--- config.mk ---
export PLATFORM = ihp-sg13g2
export DESIGN_NAME = seq_multiplier
export DESIGN_NICKNAME = d
export VERILOG_FILES = /design/src/rtl/alu_pkg.sv /design/src/rtl/seq_multiplier_cond_negate.sv /design/src/rtl/seq_multiplier.sv
export SDC_FILE = /design/constraint.sdc
export NUM_CORES = 1
export LEC_CHECK = 0
export ABC_AREA = 0
export BUFFER_PORTS_ARGS = -buffer_cell sg13g2_buf_2
export CORE_AREA = 35 35 353 356
export DETAILED_ROUTE_END_ITERATION = 16
export DIE_AREA = 0 0 388 391
export GPL_ROUTABILITY_DRIVEN = 1
export GPL_TIMING_DRIVEN = 0
export SYNTH_ARGS = -nofsm -noshare
export SYNTH_HDL_FRONTEND = slang
export SYNTH_SLANG_ARGS = --single-unit
--- constraint.sdc ---
create_clock -name clk -period 7.3 [get_ports clk]
set_input_delay 1.46 -clock clk [delete_from_list [all_inputs] [get_ports clk]]
set_output_delay 1.46 -clock clk [all_outputs]
set_load 0.02 [all_outputs]
--- src/rtl/alu_pkg.sv ---
// alu_pkg: definitions shared by the ALU execute-stage units.
//   state_e        : iterative multiplier FSM states (2-bit encoding)
//   ENC_*          : raw state encodings backing state_e
//   clog2()        : ceil(log2(value)), used to size iteration counters
package alu_pkg;

  localparam logic [1:0] ENC_IDLE = 2'd0;
  localparam logic [1:0] ENC_RUN  = 2'd1;
  localparam logic [1:0] ENC_SIGN = 2'd2;
  localparam logic [1:0] ENC_DONE = 2'd3;

  typedef enum logic [1:0] {
    IDLE = ENC_IDLE,
    RUN  = ENC_RUN,
    SIGN = ENC_SIGN,
    DONE = ENC_DONE
  } state_e;

  // Smallest r with 2**r >= value; a counter reaching WIDTH needs clog2(WIDTH+1) bits.
  function automatic int clog2(input int value);
    int r;
    r = 0;
    for (int i = 0; i < 31; i++) begin
      if ((32'sd1 <<< i) < value) begin
        r = i + 1;
      end else begin
        r = r;
      end
    end
    return r;
  endfunction

endpackage

--- src/rtl/seq_multiplier_cond_negate.sv ---
// cond_negate: combinational two's-complement negate gated by an enable.
//   en : 1 -> y = -d (mod 2^N), 0 -> y = d
//   d  : N-bit input value
//   y  : N-bit result
module cond_negate #(
  parameter int N = 8
) (
  input  logic         en,
  input  logic [N-1:0] d,
  output logic [N-1:0] y
);

  localparam logic [N-1:0] ONE = {{(N-1){1'b0}}, 1'b1};

  assign y = en ? (~d + ONE) : d;

endmodule

--- src/rtl/seq_multiplier.sv ---
// seq_multiplier: iterative shift-add multiplier, signed or unsigned per operation.
//   clk, rst   : rising-edge clock, asynchronous active-high reset
//   ena        : clock enable; all state, outputs and start acceptance hold when low
//   start      : request, accepted in IDLE/DONE on an ena cycle
//   sgn        : 1 = two's-complement operands, 0 = unsigned (latched at start)
//   a, b       : multiplier / multiplicand operands (latched at start)
//   p          : 2*WIDTH-bit product, updated only at completion
//   busy       : high from start-accept edge to completion edge
//   dne        : high from completion edge until the next accepted start
// Operands are reduced to magnitudes at accept time, the magnitude product is
// accumulated one multiplier bit per ena cycle, and the sign is applied once.
module seq_multiplier
  import alu_pkg::*;
#(
  parameter int WIDTH      = 32,
  parameter int EARLY_EXIT = 1
) (
  input  logic               clk,
  input  logic               rst,
  input  logic               ena,
  input  logic               start,
  input  logic               sgn,
  input  logic [WIDTH-1:0]   a,
  input  logic [WIDTH-1:0]   b,
  output logic [2*WIDTH-1:0] p,
  output logic               busy,
  output logic               dne
);

  localparam int              CW       = clog2(WIDTH + 1);
  localparam logic [CW-1:0]   CNT_MAX  = CW'(WIDTH);
  localparam logic [CW-1:0]   CNT_ONE  = {{(CW-1){1'b0}}, 1'b1};
  localparam bit              EE_ON    = (EARLY_EXIT != 0);

  state_e               state_q, state_d;
  logic [WIDTH-1:0]     mplr_q, mplr_d;
  logic [2*WIDTH-1:0]   mcand_q, mcand_d;
  logic [2*WIDTH-1:0]   acc_q, acc_d;
  logic [CW-1:0]        cnt_q, cnt_d;
  logic                 neg_q, neg_d;
  logic [2*WIDTH-1:0]   p_q, p_d;
  logic                 busy_q, busy_d;
  logic                 dne_q, dne_d;

  logic [WIDTH-1:0]     a_mag_s;
  logic [WIDTH-1:0]     b_mag_s;
  logic [2*WIDTH-1:0]   p_signed_s;
  logic                 run_exit_s;

  // Most negative operand maps to 2^(WIDTH-1), which still fits unsigned.
  cond_negate #(.N(WIDTH)) u_neg_a (
    .en (sgn & a[WIDTH-1]),
    .d  (a),
    .y  (a_mag_s)
  );

  cond_negate #(.N(WIDTH)) u_neg_b (
    .en (sgn & b[WIDTH-1]),
    .d  (b),
    .y  (b_mag_s)
  );

  // A zero magnitude negates to zero, so "negative zero" yields p = 0.
  cond_negate #(.N(2*WIDTH)) u_neg_p (
    .en (neg_q),
    .d  (acc_q),
    .y  (p_signed_s)
  );

  assign run_exit_s = (cnt_q == CNT_MAX) || (EE_ON && (mplr_q == {WIDTH{1'b0}}));

  // Next-state and datapath update; everything holds while ena is low.
  always_comb begin
    state_d = state_q;
    mplr_d  = mplr_q;
    mcand_d = mcand_q;
    acc_d   = acc_q;
    cnt_d   = cnt_q;
    neg_d   = neg_q;
    p_d     = p_q;
    busy_d  = busy_q;
    dne_d   = dne_q;
    if (ena) begin
      case (state_q)
        IDLE, DONE: begin
          if (start) begin
            state_d = RUN;
            mplr_d  = a_mag_s;
            mcand_d = {{WIDTH{1'b0}}, b_mag_s};
            acc_d   = {(2*WIDTH){1'b0}};
            cnt_d   = {CW{1'b0}};
            neg_d   = sgn & (a[WIDTH-1] ^ b[WIDTH-1]);
            busy_d  = 1'b1;
            dne_d   = 1'b0;
          end else begin
            state_d = state_q;
          end
        end
        RUN: begin
          // The exit check consumes its own cycle with no arithmetic.
          if (run_exit_s) begin
            state_d = SIGN;
          end else begin
            if (mplr_q[0]) begin
              acc_d = acc_q + mcand_q;
            end else begin
              acc_d = acc_q;
            end
            mplr_d  = mplr_q >> 1;
            mcand_d = mcand_q << 1;
            cnt_d   = cnt_q + CNT_ONE;
          end
        end
        SIGN: begin
          state_d = DONE;
          p_d     = p_signed_s;
          busy_d  = 1'b0;
          dne_d   = 1'b1;
        end
        default: begin
          state_d = IDLE;
          busy_d  = 1'b0;
          dne_d   = 1'b0;
        end
      endcase
    end else begin
      state_d = state_q;
    end
  end

  // State, datapath and output registers.
  always_ff @(posedge clk or posedge rst) begin
    if (rst) begin
      state_q <= IDLE;
      mplr_q  <= {WIDTH{1'b0}};
      mcand_q <= {(2*WIDTH){1'b0}};
      acc_q   <= {(2*WIDTH){1'b0}};
      cnt_q   <= {CW{1'b0}};
      neg_q   <= 1'b0;
      p_q     <= {(2*WIDTH){1'b0}};
      busy_q  <= 1'b0;
      dne_q   <= 1'b0;
    end else begin
      state_q <= state_d;
      mplr_q  <= mplr_d;
      mcand_q <= mcand_d;
      acc_q   <= acc_d;
      cnt_q   <= cnt_d;
      neg_q   <= neg_d;
      p_q     <= p_d;
      busy_q  <= busy_d;
      dne_q   <= dne_d;
    end
  end

  assign p    = p_q;
  assign busy = busy_q;
  assign dne  = dne_q;

endmodule

==> flow_metrics.tcl, run 1 <==
set metrics [dict create \
    num_antenna_cells 0 \
    post-synth-top-area-fraction_pct 38.4 \
    drv_fanout 0 \
    io_pins 135 \
    hold_path.startpoint "p[16]" \
    first_pass_iters 5 \
    wirelength_um 81700 \
    fin_skew_ns 0.00966 \
    grt_pass1_vias 15900 \
    relSlewSlack_pct 73.0 \
    place_congestion 0.507 \
    cp.required_ns 7.43 \
    vias 16200 \
    r2r_end "p[63]" \
    setup_ws_ns 3.42 \
    yosysWarnings 1 \
    setup-tns-final_ns 0 \
    place.detailed.hpwl_um 66700 \
    critPathKind "in -> reg" \
    rsz0062_at_grt "false" \
    grt_max_degree 9 \
    pre_cts_slack_ns 3.17 \
    ys_seq_elements 235 \
    dieArea_sq_um 152000 \
    hold_end "p[16]" \
    post-cts-setup-buffers 0 \
    synth_area_leaders "dfrbpq_1, o21ai_1, nand2_1" \
    drc 0 \
    layout-drive-gt1-share_pct 7.75 \
    cts.htree.levels 3 \
    min_period_ns 3.88 \
    r2r_start "acc_q[0]" \
    holdPathStages 2 \
    r2r_cells 21 \
    holdBufCountCts 0 \
    syn_nets 2301 \
    p_leak_nw 4310 \
    grt_pass1_wl_um 119000 \
    ctsRootBufferMaster "buf_16" \
    maxCapViolations 0 \
    rows 84 \
    total_power_mw 5.97 \
    cts-buffers-inserted 39 \
    wl_metal4_um 3130 \
    syn_to_final_growth_pct 13.6 \
    setup_viol 0 \
    yosys.area.top_type "dfrbpq_1" \
    antenna_found_initial 0 \
    reg2reg_setup_slack_ns 3.92 \
    cts_tree "built" \
    wl_metal2_um 40600 \
    cts.sinks 235 \
    track_usage_pct 6.84 \
    wl_metal3_um 37800 \
    start_kind "input port" \
    gr-total-overflow 0 \
    fmax_mhz 258 \
    irDropWorstVdd_mv 6.15 \
    nets 2611 \
    power_density_nw_per_um2 175 \
    port_buffers 119 \
    fillerInstances 6733 \
    die_w_um 388 \
    hp-class "reg -> reg" \
    worst_pin_slew_ns 0.678 \
    slew_violations 0 \
    clk-insertion-delay-late_ns 0.27 \
    drtIter0Drc 973 \
    finalCritPeriodShare_pct 53.2 \
    clk_transition_reported_paths_ns 0.03 \
    wl_per_cell_um 32.1 \
    syn_area_sq_um 30000 \
    antenna_left 0 \
    syn_inst 2232 \
    vias_per_cell 6.37 \
    die_y_um 391 \
    clockBufferDepth 3 \
    syn_area_per_cell_sq_um 13.4 \
    yosysUniqueCellTypes 34 \
    cp-end-kind "flip-flop" \
    start_util_pct 29.8 \
    core_area_sq_um 101000 \
    finalHoldViolCount 0 \
    cts_resized 0 \
    arrival_ns 4.01 \
    outcome "complete, no violations" \
    yosysSeqAreaShare_pct 38.4 \
    taps 0 \
    cp_max_fo 6 \
]
state kept, by name, indices dropped and copies added, names as in the netlist:
signal   flops
mcand_q     64
p           64
cnt_q        6
state_q      2
neg_q        1
busy         1
dne          1
acc_q       64
mplr_q      32
cell usage in the layout (no fill, tap or decap), types with 5 or more instances in the layout:
cell      instances
buf_16           43
or2_1            26
nor4_2            6
nand3_1          72
buf_4             7
or4_1             6
mux2_1            7
and4_1            5
xor2_1           78
a221oi_1         17
nor3_1           65
and3_1           22
a21oi_1         139
a21o_1           52
or3_1            24
xnor2_1         119
nand4_1          16
buf_2           136
nor2b_1          18
nor4_1           32
o21ai_1         370
nand3b_1         15
nand2_1         299
nand2b_1         22
and2_1           32
inv_1            99
a22oi_1          23
dfrbpq_1        235
buf_1           401
nor2_1          152
kinds of logic (layout without fill, tap and decap cells):
group	count (synthesis)	after routing	share of synthesized area, %
compound gates	601	601	19.2
xor+xnor	197	197	9.53
buf+inv	377	688	9.02
flops	235	235	38.4
mux	7	7	0.423
simple gates	815	815	23.4
metal layers:
metal,track usage [%],share of wire [%],vias up
Metal5,0,0.15,-
Metal1,-,-,8249
Metal2,16.1,50,7516
Metal3,11.5,46,434
Metal4,0.0821,3.8,10
layout make-up:
| class | instances | area (sq um) | area share [%] |
|---|---|---|---|
| clock buffer | 42 | 1910 | 5.59 |
| buffer | 278 | 2170 | 6.37 |
| timing repair buffer | 269 | 2170 | 6.36 |
| sequential | 235 | 11500 | 33.8 |
| multi-input combinational | 1620 | 15800 | 46.3 |
| inverter | 99 | 539 | 1.58 |
cells in the mapped netlist, drive strengths merged:
| cell | n |
|---|---|
| o21ai | 370 |
| nand2 | 299 |
| buf | 278 |
| dfrbpq | 235 |
| nor2 | 153 |
| a21oi | 139 |
| xnor2 | 119 |
| inv | 99 |
| xor2 | 78 |
| nand3 | 72 |
| nor3 | 66 |
| a21o | 52 |
| nor4 | 38 |
| and2 | 32 |
| or2 | 26 |
| or3 | 24 |
| a22oi | 23 |
| nand2b | 23 |
| and3 | 22 |
| nor2b | 18 |
| a221oi | 17 |
| nand4 | 16 |
| nand3b | 15 |
| mux2 | 7 |
| or4 | 6 |
| and4 | 5 |
critical path, stage by stage:
cell	delay, ns
buf_4	0.07
nor4_1	0.27
nand4_1	0.19
buf_2	0.13
nor4_2	0.19
nand3b_1	0.13
buf_2	0.11
nor4_1	0.20
and3_1	0.20
nand2b_2	0.06
nor3_1	0.12
nor2b_1	0.13
buf_2	0.11
nand3b_1	0.09
buf_2	0.11
nor3_2	0.11
nand2b_1	0.09
nand3_1	0.15
a22oi_1	0.11
power breakdown:
group | switching [mW] | total, mW | internal [mW]
Combinational | 1.56 | 2.37 | 0.810
Clock | 0.432 | 1.27 | 0.837
Sequential | 0.0774 | 2.33 | 2.26
Total | 2.07 | 5.97 | 3.90
metrics by stage:
step / hold WS (ns) / utilization [%] / cells / instance area, sq um
3_5_place_dp: 0.275 / 31.9 / 2501 / 32200
3_3_place_gp: 0.271 / 30.8 / 2351 / 31100
6_report: 0.278 / 33.8 / 2543 / 34100
4_1_cts: 0.284 / 33.8 / 2543 / 34100
2_1_floorplan: 0.272 / - / 2232 / 30000
5_1_grt: 0.294 / 33.8 / 2543 / 34100
how the worst max path moves through the flow:
| stage | from | to | cells after the start |
|---|---|---|---|
| after global routing | b[1] | mcand_q[31] | 19 |
| after global placement | rst | p[0] | 2 |
| after floorplan | rst | acc_q[0] | 1 |
| after CTS | b[1] | mcand_q[31] | 19 |
| final | b[1] | mcand_q[31] | 19 |
| after detailed placement | b[1] | mcand_q[31] | 19 |
No activity file was read; power rests on OpenSTA's default activity.
==> run 2, diff against run 1 <==
- clock period: 7.3 -> 3.7 ns (I/O delays scaled with it)
==> flow_metrics.tcl, run 2 (same netlist as run 1, synthesis figures left out) <==
set metrics [dict create \
    post-cts-setup-buffers 0 \
    place_area_sq_um 32200 \
    cpLargestDelayFamily "simple AND/OR/NAND/NOR gates" \
    holdPathStages 2 \
    worst_pin_slew_ns 0.624 \
    die_w_um 388 \
    cts.sinks 235 \
    cp.required_ns 3.83 \
    power_density_nw_per_um2 345 \
    hp-class "reg -> reg" \
    clockBufferDepth 3 \
    clk_transition_reported_paths_ns 0.03 \
    relSlewSlack_pct 75.1 \
    antenna_left 0 \
    start_util_pct 29.8 \
    outcome "complete, no violations" \
    arrival_ns 3.56 \
    total_power_mw 11.8 \
    fmax_mhz 292 \
    drtIter0Drc 915 \
    fin_cells 2543 \
    fin_area_sq_um 34100 \
    final_common_cell "buf_1" \
    cts-buffers-inserted 39 \
    grt_pass1_wl_um 119000 \
    cts_resized 0 \
    dieArea_sq_um 152000 \
    port_buffers 119 \
    cts_tree "built" \
    clk-insertion-delay-late_ns 0.27 \
    finalHoldViolCount 0 \
    syn_to_final_growth_pct 13.6 \
    slew_violations 0 \
    post-place-cells 2501 \
    cp-end-kind "flip-flop" \
    cp.depth 21 \
    min_period_ns 3.42 \
    crit_chain "buf_16, buf_1, or4_1, buf_4, nor4_2, nand4_1, nor4_2, nand4_1, buf_4, nor4_2, and4_1, buf_2, nand3_1, or2_1, buf_4, or4_1, buf_4, or3_1, o21ai_1, xnor2_1, o21ai_1" \
    vias_per_cell 6.35 \
    grt_pass1_vias 16000 \
    place_congestion 0.510 \
    fillerInstances 6707 \
    antenna_found_initial 0 \
    track_usage_pct 6.87 \
    cp_max_fo 8 \
    layout-drive-gt1-share_pct 7.79 \
    place.detailed.hpwl_um 66800 \
    vias 16100 \
    slowest_stage "nor4_2" \
    holdBufCountCts 0 \
    holdWs_ns 0.278 \
    fin_util_pct 33.8 \
    path_buf_inv 7 \
    first_pass_iters 6 \
    rsz0062_at_grt "false" \
    taps 0 \
    die_y_um 391 \
    nets 2611 \
    rows 84 \
    gr-total-overflow 0 \
    num_antenna_cells 0 \
    ctsRootBufferMaster "buf_16" \
    wl_per_cell_um 32.0 \
    drv_fanout 0 \
    max_stage_delay_ns 0.25 \
    finalCritPeriodShare_pct 92.5 \
    start_kind "flip-flop" \
    setup_viol 0 \
    critPathKind "reg -> reg" \
    grt_max_degree 9 \
    final_cell_mix "buf_1, o21ai_1, nand2_1" \
    crit_top_cell "buf_4" \
    io_pins 135 \
    irDropWorstVdd_mv 13.1 \
    wirelength_um 81400 \
    fin_skew_ns 0.00901 \
    maxCapViolations 0 \
    r2r_cells 21 \
    drc 0 \
    cts.htree.levels 3 \
    p_leak_nw 4320 \
    core_area_sq_um 101000 \
]
==> run 2: cell count changes in the layout (fill, tap and decap cells not counted) <==
cell / change
inv_2: +1
inv_1: -1
==> run 2: area by class of cell <==
| class | instances | area (sq um) | share of cell area, % |
|---|---|---|---|
| repair buffers | 269 | 2170 | 6.36 |
| multi-input cells | 1620 | 15800 | 46.3 |
| flip-flops and latches | 235 | 11500 | 33.8 |
| inverters | 99 | 541 | 1.59 |
| plain buffers | 278 | 2170 | 6.37 |
| clock buffers | 42 | 1910 | 5.59 |
==> run 2: where the power goes <==
| group | internal, mW | switching, mW | total, mW |
|---|---|---|---|
| Clock | 1.65 | 0.837 | 2.49 |
| Sequential | 4.45 | 0.153 | 4.60 |
| Combinational | 1.60 | 3.07 | 4.67 |
==> run 2: metrics by stage <==
stage / setup TNS [ns] / worst slack [ns]
after CTS: 0 / 0.306
after global placement: -59.43 / -0.399
after floorplan: 0 / 0.703
after detailed placement: 0 / 0.269
after global routing: 0 / 0.0569
final: 0 / 0.276
==> run 2: path summary, 6_finish.rpt <==
path                           from     to  slack (ns)
hold / removal                p[41]  p[41]        0.28
max in group asynchronous       rst  p[42]        1.76
setup reg to reg           acc_q[0]  p[63]        0.28
setup / recovery           acc_q[0]  p[63]        0.28
hold reg to reg               p[41]  p[41]        0.28
min in group asynchronous       rst  p[53]        1.20
==> run 2: worst register-to-register path, stage by stage (launching register included) <==
cell and delay (ns):
dfrbpq_1 0.20, buf_16 0.08, buf_1 0.14, or4_1 0.23, buf_4 0.09, nor4_2 0.15, nand4_1 0.24, nor4_2 0.23
nand4_1 0.17, buf_4 0.12, nor4_2 0.26, and4_1 0.22, buf_2 0.09, nand3_1 0.16, or2_1 0.15, buf_4 0.08
or4_1 0.18, buf_4 0.08, or3_1 0.14, o21ai_1 0.11, xnor2_1 0.12, o21ai_1 0.06
==> run 2: per-layer routing <==
layer   vias up  part of all wire (%)  wire, um  GRT usage, %
Metal1     8255                     -         -             -
Metal2     7458                    50     40700          16.2
Metal3      434                    46     37700          11.6
Metal4        2                   3.6      2910        0.0903
Metal5        -                 0.053        43             0
